File: src/rtl/scr1_vmem_portb_ctrl_pkg.sv
// Shared types for the port-B request sequencer of the dual-port vector data memory:
// vector word type, latched request record and sequencer state encoding.
package scr1_vmem_portb_ctrl_pkg;

   localparam int VMEM_WIDTH  = 32;
   localparam int VMEM_SIZE   = 32'h00010000;
   localparam int VMEM_NBYTES = VMEM_WIDTH / 8;
   localparam int LANE        = 4;
   localparam int VMEM_ADDR_W = $clog2(VMEM_SIZE);

   typedef logic [LANE-1:0][VMEM_WIDTH-1:0] type_vector;

   typedef enum logic [1:0] {
      ST_IDLE   = 2'd0,
      ST_ISSUE  = 2'd1,
      ST_RD_CAP = 2'd2,
      ST_RESP   = 2'd3
   } vmem_state_e;

   typedef struct packed {
      logic                   write;
      logic                   vector;
      logic [VMEM_ADDR_W-1:0] addr;
      logic [VMEM_NBYTES-1:0] be;
      type_vector             wdata;
   } vmem_req_t;

endpackage

File: src/rtl/scr1_vmem_portb_ctrl_req_check.sv
// Combinational request checker: flags misaligned vectors, accesses running past the
// end of memory (no wrap-around) and scalar stores with no byte enabled.
module scr1_vmem_req_check
   import scr1_vmem_portb_ctrl_pkg::*;
#(
   parameter int SCR1_SIZE   = VMEM_SIZE,
   parameter int SCR1_NBYTES = VMEM_NBYTES
) (
   input  logic                         write,
   input  logic                         vector,
   input  logic [$clog2(SCR1_SIZE)-1:0] addr,
   input  logic [SCR1_NBYTES-1:0]       be,
   output logic                         err
);

   localparam int ADDR_W    = $clog2(SCR1_SIZE);
   localparam int RAM_WORDS = SCR1_SIZE / 4;

   logic [31:0] word_addr;
   logic [31:0] span_end;
   logic        misaligned;
   logic        out_of_range;
   logic        empty_store;

   always_comb begin
      word_addr    = 32'(addr[ADDR_W-1:2]);
      // One past the last word touched; must not exceed the memory depth.
      span_end     = word_addr + (vector ? 32'(LANE) : 32'd1);
      misaligned   = vector && (addr[1:0] != 2'b00);
      out_of_range = span_end > 32'(RAM_WORDS);
      empty_store  = write && !vector && (be == '0);
      err          = misaligned || out_of_range || empty_store;
   end

endmodule

File: src/rtl/scr1_vmem_portb_ctrl.sv
// Port-B request sequencer: accepts one LSU load/store at a time, issues a single-cycle
// memory strobe, captures registered read data and returns a response with error status.
module scr1_vmem_portb_ctrl
   import scr1_vmem_portb_ctrl_pkg::*;
#(
   parameter int SCR1_WIDTH  = VMEM_WIDTH,
   parameter int SCR1_SIZE   = VMEM_SIZE,
   parameter int SCR1_NBYTES = SCR1_WIDTH / 8
) (
   input  logic                         clk,
   input  logic                         rst,
   // Both handshakes: a transfer happens on a rising clk edge where valid and ready are
   // both high; valid side holds its payload stable until that edge.
   input  logic                         req_valid,
   output logic                         req_ready,
   input  logic                         req_write,
   input  logic                         req_vector,
   input  logic [$clog2(SCR1_SIZE)-1:0] req_addr,
   input  logic [SCR1_NBYTES-1:0]       req_be,
   input  type_vector                   req_wdata,
   output logic                         resp_valid,
   input  logic                         resp_ready,
   output logic                         resp_err,
   output type_vector                   resp_rdata,
   output logic                         mem_renb,
   output logic                         mem_wenb,
   output logic [SCR1_NBYTES-1:0]       mem_webb,
   output logic                         mem_w_is_vector,
   output logic [$clog2(SCR1_SIZE)-3:0] mem_addrb,
   output type_vector                   mem_datab,
   input  type_vector                   mem_qb,
   output vmem_state_e                  dbg_state
);

   localparam int ADDR_W = $clog2(SCR1_SIZE);

   vmem_state_e state;
   vmem_req_t   req_q;
   vmem_req_t   req_in;
   logic        chk_err;
   logic        in_issue;
   type_vector  cap_data;

   scr1_vmem_req_check #(
      .SCR1_SIZE  (SCR1_SIZE),
      .SCR1_NBYTES(SCR1_NBYTES)
   ) u_req_check (
      .write (req_write),
      .vector(req_vector),
      .addr  (req_addr),
      .be    (req_be),
      .err   (chk_err)
   );

   always_comb begin
      req_in.write  = req_write;
      req_in.vector = req_vector;
      req_in.addr   = req_addr;
      req_in.be     = req_be;
      req_in.wdata  = req_wdata;
   end

   // Scalar loads return only element 0; the rest of the memory row is discarded.
   always_comb begin
      cap_data = '0;
      if (req_q.vector) begin
         cap_data = mem_qb;
      end else begin
         cap_data[0] = mem_qb[0];
      end
   end

   assign req_ready = (state == ST_IDLE);
   assign dbg_state = state;
   assign in_issue  = (state == ST_ISSUE);

   // Strobes are decoded from the state register, so they are high for the ISSUE cycle
   // only and drop as soon as reset is asserted.
   assign mem_wenb        = in_issue && req_q.write;
   assign mem_renb        = in_issue && !req_q.write;
   assign mem_w_is_vector = in_issue && req_q.write && req_q.vector;
   assign mem_webb        = (in_issue && req_q.write) ? (req_q.vector ? '1 : req_q.be) : '0;
   assign mem_addrb       = in_issue ? req_q.addr[ADDR_W-1:2] : '0;
   assign mem_datab       = (in_issue && req_q.write) ? req_q.wdata : '0;

   always_ff @(posedge clk or posedge rst) begin
      if (rst) begin
         state      <= ST_IDLE;
         req_q      <= '0;
         resp_valid <= 1'b0;
         resp_err   <= 1'b0;
         resp_rdata <= '0;
      end else begin
         case (state)
            ST_IDLE: begin
               if (req_valid) begin
                  req_q <= req_in;
                  if (chk_err) begin
                     state      <= ST_RESP;
                     resp_valid <= 1'b1;
                     resp_err   <= 1'b1;
                     resp_rdata <= '0;
                  end else begin
                     state <= ST_ISSUE;
                  end
               end
            end
            ST_ISSUE: begin
               if (req_q.write) begin
                  state      <= ST_RESP;
                  resp_valid <= 1'b1;
                  resp_err   <= 1'b0;
               end else begin
                  state <= ST_RD_CAP;
               end
            end
            ST_RD_CAP: begin
               state      <= ST_RESP;
               resp_valid <= 1'b1;
               resp_err   <= 1'b0;
               resp_rdata <= cap_data;
            end
            ST_RESP: begin
               if (resp_ready) begin
                  state      <= ST_IDLE;
                  resp_valid <= 1'b0;
               end
            end
            default: state <= ST_IDLE;
         endcase
      end
   end

endmodule

File: config.mk
export PLATFORM = asap7
export DESIGN_NAME = scr1_vmem_portb_ctrl
export DESIGN_NICKNAME = d
export VERILOG_FILES = /design/src/rtl/scr1_vmem_portb_ctrl_pkg.sv /design/src/rtl/scr1_vmem_portb_ctrl_req_check.sv /design/src/rtl/scr1_vmem_portb_ctrl.sv
export SDC_FILE = /design/constraint.sdc
export NUM_CORES = 1
export LEC_CHECK = 0
export ABC_AREA = 1
export BUFFER_PORTS_ARGS = -buffer_cell BUFx2_ASAP7_75t_R
export CAP_MARGIN = 20
export CORE_UTILIZATION = 47
export CORNER = BC
export CTS_CLUSTER_SIZE = 20
export DETAILED_ROUTE_END_ITERATION = 6
export MAX_ROUTING_LAYER = M5
export PLACE_DENSITY = 0.79
export SLEW_MARGIN = 20
export SYNTH_ARGS = -nofsm -noshare
export SYNTH_HDL_FRONTEND = slang
export SYNTH_SLANG_ARGS = --single-unit
File: constraint.sdc
# times in ps, capacitances in fF
create_clock -name clk -period 610 [get_ports clk]
set_input_delay 122 -clock clk [delete_from_list [all_inputs] [get_ports clk]]
set_output_delay 122 -clock clk [all_outputs]
set_load 2 [all_outputs]
# == Word-level counts from Yosys, hierarchy flattened ==
# Cells that the tools add are included.
# op_classes
n_addsub,1
magnitude_cmp,1
eq_ne,7
muxes,21
reduce_logical,20
# op_table
operator,count
$mux 128,3
$pmux 128 s2,1
$mux 96,1
$add 14x32->32,1
$gt 32x15->1 const B,1
$mux 14,1
$mux 4,2
$pmux 2 s4,1
$reduce_and 4->1,2
$logic_and 1x1->1,6
$mux 1,6
$mux 2,3
$ne 2x2->1 const B,3
$eq 2x2->1 const B,2
$logic_not 4->1,1
$pmux 1 s4,1
$reduce_and 2->1,2
$reduce_bool 2->1,2
$mux 3,1
$pmux 1 s3,1
$reduce_and 3->1,1
$reduce_bool 3->1,1
$eq 2x1->1 const B,1
$logic_not 1->1,2
3 further kinds,4
# word_totals
reg_bits,282
in_bits,282
output_inout_bits,282
wordCells,65

# == Logic depth before layout (Yosys ltp) ==
# Gate-level depths: netlist of run 1.
# logic_depth
word_depth,8
mapped_depth,9
mapped_depth_nobuf,7

# == Cells and area by module ==
# A second synthesis of run 1 with hierarchy kept.
# hier_totals
hier_cells,1241
area_unflattened_um2,196.830
# modules_own_cells
mod,instances,cells_each,area_each_um2,seq_area_each_um2
scr1_vmem_portb_ctrl,1,1219,194.862,106.142
scr1_vmem_req_check,1,22,1.968,0.000

# == Least setup slack after synthesis of run 1 ==
# Ideal clock, no wire load.
# synth_path
path_kind,reg-to-output
startpoint,"register state[0], in the netlist dbg_state[0]"
endpoint,output mem_addrb[10]
t_arrival_ps,186.2
t_required_ps,488.0
path_slack_ps,301.8
path_stages_with_launch,6
n_path_buf,3
cell_sequence,DFFASRHQNx1 -> INVx1 -> BUFx2 -> BUFx2 -> BUFx2 -> AND3x1
# synth_via
elab_chain_cells,2
# synth_rtl
item,line_no,text
from (decl),scr1_vmem_portb_ctrl.sv:37,vmem_state_e state;
from (signal assigned),scr1_vmem_portb_ctrl.sv:88,state <= ST_IDLE;
from (signal assigned),scr1_vmem_portb_ctrl.sv:99,state <= ST_RESP;
from (signal assigned),scr1_vmem_portb_ctrl.sv:104,state <= ST_ISSUE;
$eq 2x1->1,scr1_vmem_portb_ctrl.sv:75,assign in_issue = (state == ST_ISSUE);
$mux 14,scr1_vmem_portb_ctrl.sv:83,assign mem_addrb = in_issue ? req_q.addr[ADDR_W-1:2] : '0;
to (decl),scr1_vmem_portb_ctrl.sv:29,"output logic [$clog2(SCR1_SIZE)-3:0] mem_addrb,"
# No other way between the ends.

# == Worst setup path after layout of run 1 ==
# layout_path
startpoint,"register state[1], in the netlist dbg_state[1]"
endpoint,output mem_webb[0]
# layout_via
elab_chain_cells,3
# layout_rtl
item,line_no,text
$eq 2x1->1,scr1_vmem_portb_ctrl.sv:75,
$logic_and 1x1->1,scr1_vmem_portb_ctrl.sv:82,assign mem_webb = (in_issue && req_q.write) ? (req_q.vector ? '1 : req_q.be) : '0;
$mux 4,scr1_vmem_portb_ctrl.sv:82,
to (decl),scr1_vmem_portb_ctrl.sv:27,"output logic [SCR1_NBYTES-1:0] mem_webb,"
# No other way between the ends.

==> impl_metrics.env, run 1 <==
export IMPL_status="completed"
export IMPL_drtAntennaViolNets=0
export IMPL_grt_max_degree=104
export IMPL_synth_top_area_cell="DFFASRHQNx1"
export IMPL_yosys_area_top_type_share_pct=52.3
export IMPL_cts_buffers=34
export IMPL_synthCells=1400
export IMPL_syn_area_um2=203
export IMPL_ctsResizeCount=0
export IMPL_max_vdd_ir_drop_mv=6.38
export IMPL_p_per_area_nw_per_um2=12700
export IMPL_routed_wl_um=5240
export IMPL_numClockSinks=280
export IMPL_period_share_pct=78.7
export IMPL_row_count=76
export IMPL_initial_core_util_pct=47.7
export IMPL_syn_to_final_growth_pct=29.3
export IMPL_wire_per_inst_um=2.21
export IMPL_synth_seq_area_share_pct=52.3
export IMPL_rrSetupSlack_ps=250
export IMPL_nNetsFinal=2483
export IMPL_fp_dieW_um=22.8
export IMPL_worstPathMaxFanout=39
export IMPL_clk_path_buf_depth=3
export IMPL_synthTopCellsByArea="DFFASRHQNx1 (52%), NOR2x1 (13%), NAND2x1 (11%), OAI21x1 (7.8%), AO21x1 (6.4%)"
export IMPL_synth_area_per_cell_um2=0.145
export IMPL_worstPathArrival_ps=358
export IMPL_hold_start="resp_rdata[101]"
export IMPL_cp_end_kind="output pin"
export IMPL_cts_root_buffer="BUFx4"
export IMPL_cts_tree="built"
export IMPL_hold_path_class="flop to flop"
export IMPL_die_height_um=22.8
export IMPL_grt_setup_unrepaired="false"
export IMPL_synthDistinctLibCells=18
export IMPL_drive_gt1_share_pct=29.1
export IMPL_path_clk_slew_ps=11
export IMPL_drt_pass1_iter_count=4
export IMPL_h_tree_depth=2
export IMPL_synthMostInstantiatedCell="NOR2x1"
export IMPL_cts_hold_buf=0
export IMPL_grt_pass1_vias=14068
export IMPL_critPathKind="flop to output pin"
export IMPL_ys_async_sr_fraction_pct=100
export IMPL_clock_latency_ps=71
export IMPL_max_freq_mhz=2080
export IMPL_cap_violations=0
export IMPL_setup_viol_count_final=0
export IMPL_setup_worst_path_start_class="flop"
export IMPL_cts_setup_buffers=0
export IMPL_finClkSkew_ps=4.21
export IMPL_min_delay_path_depth=3
export IMPL_antennaDiodeCount=0
export IMPL_worst_slew_pin_transition_ps=220
export IMPL_vias_per_cell=6.36
export IMPL_grt_overflow=0
export IMPL_seq_area_um2=106
export IMPL_worstReg2RegStart="dbg_state[1]"
export IMPL_port_buffers=563
export IMPL_grt_usage_pct=15.5
export IMPL_relSlewSlack_pct=31.3
export IMPL_whs_endpoint="resp_rdata[101]"
export IMPL_grt_pass1_wl_um=7710
export IMPL_num_vias=15081
export IMPL_pin_count=564
export IMPL_required_ps=488
export IMPL_place_congestion=0.668
export IMPL_ys_flop_type="DFFASRHQNx1"
export IMPL_core_area_um2=426
export IMPL_slew_violations=0
export IMPL_drt_iter0_drc=426
export IMPL_setup_tns_ps=0
export IMPL_synth_commonest_cells="NOR2x1 (290), DFFASRHQNx1 (280), NAND2x1 (266), INVx1 (155), AO21x1 (148)"
export IMPL_drc=0
export IMPL_hold_viol_final=0
export IMPL_min_period_ps=480
export IMPL_synth_warning_count=1
export IMPL_dieArea_um2=519
export IMPL_hpwl_um=4000
export IMPL_reg2reg_to="resp_rdata[13]"
export IMPL_hold_ws_ps=44.2
export IMPL_synth_seq_cells=280
export IMPL_power_leakage_nw=122
export IMPL_r2r_cells=9
export IMPL_multi_input_area_um2=80.4
export IMPL_n_fill_cell=2191
cell families (layout without fill, tap and decap cells):
family / count (synthesis) / count (layout) / synth area share, %
AO/OA/AOI/OAI: 288 / 288 / 14.4
flip-flops: 280 / 280 / 52.3
AND/OR/NAND/NOR: 580 / 580 / 25.1
buffers and inverters: 251 / 792 / 8.16
other: 1 / 280 / 0.0216
cell type report:
cell class,count,share of cell area [%]
Clock buffer,55,3.28
Inverter,156,2.65
Multi-Input combinational cell,868,30.7
Sequential cell,280,40.5
Tap cell,152,1.69
Tie cell,280,4.67
Timing Repair Buffer,581,16.6
cells in the final DEF (no fill, tap or decap), types with 16 or more instances in the layout:
cell           n
OAI21x1      136
NOR2x1       290
BUFx2        571
NAND2x1      266
TIEHIx1      280
AO21x1       148
AND3x1        16
BUFx8         39
INVx1        152
DFFASRHQNx1  280
per-stage QoR:
| step | total power [mW] | area [µm²] | cells | utilization, % | setup slack (ps) |
|---|---|---|---|---|---|
| floorplan | 2.47 | 215 | 1679 | - | 225 |
| global placement | 2.73 | 253 | 2315 | 59.5 | 217 |
| detailed placement | 2.75 | 253 | 2315 | 59.5 | 211 |
| CTS | 3.34 | 262 | 2370 | 61.5 | 132 |
| global route | 3.46 | 262 | 2372 | 61.7 | 112 |
| finish | 3.34 | 262 | 2372 | 61.7 | 130 |
sequential cells by signal, summed over array words and instances (netlist names):
register / flops
resp_valid: 1
resp_err: 1
dbg_state: 2
req_q: 148
resp_rdata: 128
power breakdown:
part           leakage [nW]  switching (mW)  internal (mW)  total (mW)
combinational          83.7           0.876          0.602        1.48
clock                  7.35           0.243          0.355       0.598
sequential             31.2           0.224           1.04        1.27
total                   122            1.34           2.00        3.34
worst max-delay path, stage by stage (launching register included):
cell and delay, ps:
DFFASRHQNx1 93, AND3x1 38, INVx3 44, BUFx6f 43, AOI21x1 18, BUFx2 19
routing by layer:
| metal | part of all wire (%) | routed length (µm) | up-vias | global-route usage (%) |
|---|---|---|---|---|
| M7 | 0 | 0 | - | - |
| M6 | 0 | 0 | 0 | - |
| M5 | 11 | 568 | 0 | 6.72 |
| M4 | 14 | 756 | 448 | 5.70 |
| M3 | 45 | 2330 | 1208 | 22.2 |
| M2 | 30 | 1580 | 7830 | 24.6 |
| M1 | - | - | 5595 | - |
worst max path at each step:
stage	startpoint	end	slack [ps]	cells past startpoint
2_1_floorplan	rst	dbg_state[0]	225	1
3_3_place_gp	dbg_state[1]	mem_webb[3]	217	5
3_5_place_dp	dbg_state[1]	mem_webb[0]	211	5
4_1_cts	dbg_state[1]	mem_webb[0]	132	5
5_1_grt	dbg_state[1]	mem_webb[0]	112	5
6_report	dbg_state[1]	mem_webb[0]	130	5
Note: power is estimated with default switching activity, not from simulation.
==> inputs of run 2 (changes only) <==
==> constraint.sdc (replaced) <==
# times in ps, capacitances in fF
create_clock -name clk -period 410 [get_ports clk]
set_input_delay 82 -clock clk [delete_from_list [all_inputs] [get_ports clk]]
set_output_delay 82 -clock clk [all_outputs]
set_load 2 [all_outputs]
==> run 2 against run 1 <==
Compared with the run above: hold slack got worse by 23 ps; sequential power rose by 46%; combinational power rose by 51%; largest power group unchanged; highest routed layer unchanged.
==> impl_metrics.env, run 2 (same netlist as run 1, synthesis figures left out) <==
export IMPL_status="completed"
export IMPL_relSlewSlack_pct=40.2
export IMPL_p_total_mw=5.01
export IMPL_path_clk_slew_ps=13
export IMPL_worstPathMaxFanout=68
export IMPL_clk_path_buf_depth=3
export IMPL_grt_setup_unrepaired="false"
export IMPL_min_delay_path_depth=2
export IMPL_worstReg2RegStart="dbg_state[1]"
export IMPL_grt_max_degree=104
export IMPL_max_vdd_ir_drop_mv=6.66
export IMPL_drt_pass1_iter_count=4
export IMPL_power_leakage_nw=124
export IMPL_final_common_cell="BUFx2"
export IMPL_h_tree_depth=2
export IMPL_numClockSinks=280
export IMPL_cp_end_kind="output pin"
export IMPL_clkPwrFrac_pct=18.3
export IMPL_slew_violations=0
export IMPL_ctsResizeCount=0
export IMPL_cap_violations=0
export IMPL_p_comb_share_pct=44.7
export IMPL_cp_slowest_stage_delay_ps=67
export IMPL_num_vias=15126
export IMPL_port_buffers=563
export IMPL_hold_ws_ps=20.7
export IMPL_grtUsagem4_pct=5.29
export IMPL_stdcell_area_um2=264
export IMPL_power_frac_seq_pct=37.0
export IMPL_gr_max_usage_layer="M2"
export IMPL_clock_latency_ps=73
export IMPL_setup_viol_count_final=0
export IMPL_required_ps=328
export IMPL_crit_top_cell="INVx3"
export IMPL_wl_m2_um=1630
export IMPL_m2_usage_pct=25.2
export IMPL_p_per_area_nw_per_um2=19000
export IMPL_cts_tree="built"
export IMPL_pre_cts_slack_ps=112
export IMPL_cts_hold_buf=0
export IMPL_wire_per_inst_um=2.19
export IMPL_crit_chain="INVx3 -> AND3x1 -> INVx3 -> BUFx6f -> NOR2x1 -> BUFx2"
export IMPL_finClkSkew_ps=5.30
export IMPL_grt_usage_pct=15.5
export IMPL_hold_start="req_wdata[3]"
export IMPL_max_freq_mhz=2550
export IMPL_wl_m3_um=2330
export IMPL_reg2reg_to="resp_rdata[71]"
export IMPL_whs_endpoint="req_q[3]"
export IMPL_worst_slack_ps=17.7
export IMPL_period_share_pct=95.7
export IMPL_grt_pass1_wl_um=7830
export IMPL_drive_gt1_share_pct=29.5
export IMPL_p_sw_share_pct=39.8
export IMPL_setup_worst_path_start_class="flop"
export IMPL_worst_slew_pin_transition_ps=191
export IMPL_cts_setup_buffers=0
export IMPL_core_area_um2=426
export IMPL_wl_m4_um=704
export IMPL_setup_tns_ps=0
export IMPL_grt_pass1_vias=14347
export IMPL_p_sw_mw=2.00
export IMPL_hold_path_class="input pin to flop"
export IMPL_dieArea_um2=519
export IMPL_routed_wl_um=5210
export IMPL_pin_count=564
export IMPL_drt_iter0_drc=377
export IMPL_dpl_cell_area_um2=255
export IMPL_hpwl_um=3970
export IMPL_cts_root_buffer="BUFx4"
export IMPL_rrSetupSlack_ps=137
export IMPL_place_congestion=0.680
export IMPL_antennaDiodeCount=0
export IMPL_slowest_stage="DFFASRHQNx1"
export IMPL_m3_usage_pct=22.4
export IMPL_worstPathArrival_ps=310
export IMPL_grt_overflow=0
export IMPL_nNetsFinal=2491
export IMPL_drc=0
export IMPL_vias_per_cell=6.34
export IMPL_largest_register="req_q"
export IMPL_syn_to_final_growth_pct=30.2
export IMPL_final_cell_mix="BUFx2 (573), NOR2x1 (290), DFFASRHQNx1 (280), TIEHIx1 (280), NAND2x1 (266)"
export IMPL_internal_power_mw=3.02
export IMPL_cts_buffers=34
export IMPL_critPathKind="flop to output pin"
export IMPL_die_height_um=22.8
export IMPL_largest_reg_flops=148
export IMPL_fp_dieW_um=22.8
export IMPL_worstSetupStartpoint="dbg_state[0]"
export IMPL_row_count=76
export IMPL_hold_viol_final=0
export IMPL_min_period_ps=392
export IMPL_initial_core_util_pct=47.7
export IMPL_r2r_cells=9
export IMPL_drtAntennaViolNets=0
-- run 2: changes by cell type in the layout (fill, tap and decap cells not counted) --
cell	before	now
INVx3	2	3
BUFx3	8	13
BUFx6f	8	9
BUFx2	571	573
BUFx8	39	43
BUFx12	3	1
BUFx24	0	2
-- run 2: power by group through the flow --
stage          clock (mW)  sequential, mW  combinational (mW)
6_report            0.917            1.86                2.24
3_3_place_gp            0            1.87                2.19
2_1_floorplan           0            1.84                1.84
5_1_grt             0.959            1.88                2.35
4_1_cts             0.923            1.86                2.22
3_5_place_dp            0            1.87                2.21
-- run 2: per-stage QoR --
step	std cells	utilization, %
6_report	2385	62.1
5_1_grt	2385	62.1
4_1_cts	2383	62.0
3_5_place_dp	2323	59.8
3_3_place_gp	2323	59.8
2_1_floorplan	1679	-
-- run 2: layer usage --
metal | part of all wire (%) | up-vias
M6 | 0 | 0
M4 | 14 | 456
M5 | 11 | 0
M1 | - | 5616
M2 | 31 | 7887
M7 | 0 | -
M3 | 45 | 1167
-- run 2: worst max-delay path: cells and delay by family, from the launching register on --
family	cells	cell delay [ps]
simple gates	2	50
flops	1	67
buf+inv	4	69
-- run 2: worst max-delay path by stage --
stage                     to  slack (ps)  depth (start not counted)
2_1_floorplan   dbg_state[0]          65                          1
3_3_place_gp   mem_datab[13]         115                          6
3_5_place_dp   mem_datab[40]         112                          6
4_1_cts        mem_datab[40]          32                          6
5_1_grt        mem_datab[32]           8                          6
6_report       mem_datab[46]          18                          6
-- run 2: area by class of cell --
class	count	area, µm²
tap	152	4.43
tie	280	12.2
clock buffer	59	9.00
inverter	156	6.95
fill	2179	161
sequential	280	106
clock inverter	1	0.0729
multi-input combinational	868	80.4
timing repair buffer	589	45.0
==> inputs of run 3 (changes only) <==
--- a/config.mk
+++ b/config.mk
@@ -14,6 +14,7 @@
 export DETAILED_ROUTE_END_ITERATION = 6
 export MAX_ROUTING_LAYER = M5
 export PLACE_DENSITY = 0.79
+export RECOVER_POWER = 100
 export SLEW_MARGIN = 20
 export SYNTH_ARGS = -nofsm -noshare
 export SYNTH_HDL_FRONTEND = slang
==> run 3 against run 2 <==
Compared with the run above: the run now ends with max-capacitance violations, max-slew violations unresolved; sequential power is essentially flat; die area did not move; combinational power about the same; critical path depth fell by 1; largest cell class unchanged.
==> impl_metrics.env, run 3 (same netlist as run 1, synthesis figures left out) <==
export IMPL_path_clk_slew_ps=13
export IMPL_worstPathMaxFanout=66
export IMPL_port_buffers=563
export IMPL_worst_slack_ps=8.34
export IMPL_required_ps=476
export IMPL_finClkSkew_ps=5.26
export IMPL_hpwl_um=3970
export IMPL_final_common_cell="BUFx2"
export IMPL_vias_per_cell=6.36
export IMPL_relSlewSlack_pct=-95.5
export IMPL_syn_to_final_growth_pct=29.6
export IMPL_setup_tns_ps=0
export IMPL_die_height_um=22.8
export IMPL_wire_per_inst_um=2.19
export IMPL_core_area_um2=426
export IMPL_p_per_area_nw_per_um2=19000
export IMPL_num_vias=15175
export IMPL_final_cell_mix="BUFx2 (583), NOR2x1 (290), DFFASRHQNx1 (280), TIEHIx1 (280), NAND2x1 (268)"
export IMPL_cts_buffers=34
export IMPL_slew_violations=153
export IMPL_max_vdd_ir_drop_mv=6.70
export IMPL_min_period_ps=402
export IMPL_largest_register="req_q"
export IMPL_crit_chain="BUFx2 -> AND3x1 -> BUFx4f -> NOR2x1 -> AO21x1"
export IMPL_drc=0
export IMPL_hold_ws_ps=20.8
export IMPL_initial_core_util_pct=47.7
export IMPL_drt_pass1_iter_count=4
export IMPL_hold_path_class="input pin to flop"
export IMPL_cp_end_kind="flop"
export IMPL_routed_wl_um=5220
export IMPL_grt_usage_pct=15.5
export IMPL_p_total_mw=5.00
export IMPL_stdcell_area_um2=263
export IMPL_worstPathArrival_ps=468
export IMPL_power_leakage_nw=122
export IMPL_period_share_pct=98.0
export IMPL_seq_area_um2=106
export IMPL_antennaDiodeCount=0
export IMPL_worst_slew_pin_transition_ps=626
export IMPL_fp_dieW_um=22.8
export IMPL_pin_count=564
export IMPL_n_fill_cell=2195
export IMPL_place_congestion=0.680
export IMPL_setup_worst_path_start_class="flop"
export IMPL_drt_iter0_drc=338
export IMPL_slowest_stage="AND3x1"
export IMPL_grt_overflow=0
export IMPL_critPathKind="flop to flop"
export IMPL_pre_cts_slack_ps=112
export IMPL_drive_gt1_share_pct=29.3
export IMPL_drtAntennaViolNets=0
export IMPL_grt_pass1_vias=14347
export IMPL_h_tree_depth=2
export IMPL_dieArea_um2=519
export IMPL_cap_violations=2
export IMPL_clk_path_buf_depth=3
export IMPL_clock_latency_ps=73
export IMPL_cp_slowest_stage_delay_ps=165
export IMPL_cts_tree="built"
export IMPL_hold_viol_final=0
export IMPL_largest_reg_flops=148
export IMPL_row_count=76
export IMPL_grt_setup_unrepaired="false"
export IMPL_nNetsFinal=2491
export IMPL_cts_setup_buffers=0
export IMPL_multi_input_area_um2=80.2
export IMPL_max_freq_mhz=2490
export IMPL_cts_hold_buf=0
export IMPL_numClockSinks=280
export IMPL_ctsResizeCount=0
export IMPL_grt_max_degree=104
export IMPL_cts_root_buffer="BUFx4"
export IMPL_dpl_cell_area_um2=255
export IMPL_violations="max-capacitance violations, max-slew violations"
export IMPL_status="finished with violations"
export IMPL_setup_viol_count_final=0
export IMPL_grt_pass1_wl_um=7830
-- run 3: cell count changes in the layout (fill, tap and decap cells not counted), moves of 2 or more --
cell	before	now
BUFx6f	9	4
BUFx2	573	583
NAND2x2	2	0
INVx1	152	154
BUFx3	13	8
NAND2x1	266	268
-- run 3: worst paths after layout --
check	end	slack, ps	cells after the start	start
min in group asynchronous	resp_rdata[10]	164	2	rst
setup / recovery	req_q[18]	8	5	dbg_state[1]
hold reg to reg	resp_rdata[126]	44	3	resp_rdata[126]
setup reg to reg	req_q[18]	8	5	dbg_state[1]
hold / removal	req_q[3]	21	2	req_wdata[3]
max in group asynchronous	req_q[142]	29	3	rst
-- run 3: final cells by class --
class | instances | share of cell area, %
sequential | 280 | 40.3
multi-input combinational | 868 | 30.5
timing repair buffer | 589 | 16.8
tie | 280 | 4.66
clock buffer | 59 | 3.42
inverter | 156 | 2.61
tap | 152 | 1.68
clock inverter | 1 | 0.0277
-- run 3: metrics by stage --
| stage | util, % | std cells |
|---|---|---|
| after floorplan | - | 1679 |
| after global placement | 59.8 | 2323 |
| after detailed placement | 59.8 | 2323 |
| after CTS | 62.0 | 2383 |
| after global routing | 61.8 | 2385 |
| final | 61.8 | 2385 |
-- run 3: critical path: cells and delay by family (launching register included) --
kind	cells	cell delay (ps)
and+or+nand+nor	2	186
AOI/OAI and AO/OA	1	20
DFF	1	43
buffers and inverters	2	98
-- run 3: where the power goes --
part	total [mW]	switching [mW]	leakage (nW)	internal, mW
Clock	0.916	0.369	7.64	0.547
Combinational	2.23	1.32	83.6	0.911
Sequential	1.86	0.302	31.2	1.56
-- run 3: routing by layer --
| layer | vias up | GRT usage (%) | routed length (µm) |
|---|---|---|---|
| M1 | 5616 | - | - |
| M2 | 7917 | 25.2 | 1620 |
| M3 | 1194 | 22.4 | 2350 |
| M4 | 448 | 5.29 | 704 |
| M5 | 0 | 6.57 | 546 |
| M6 | 0 | - | 0 |
| M7 | - | - | 0 |
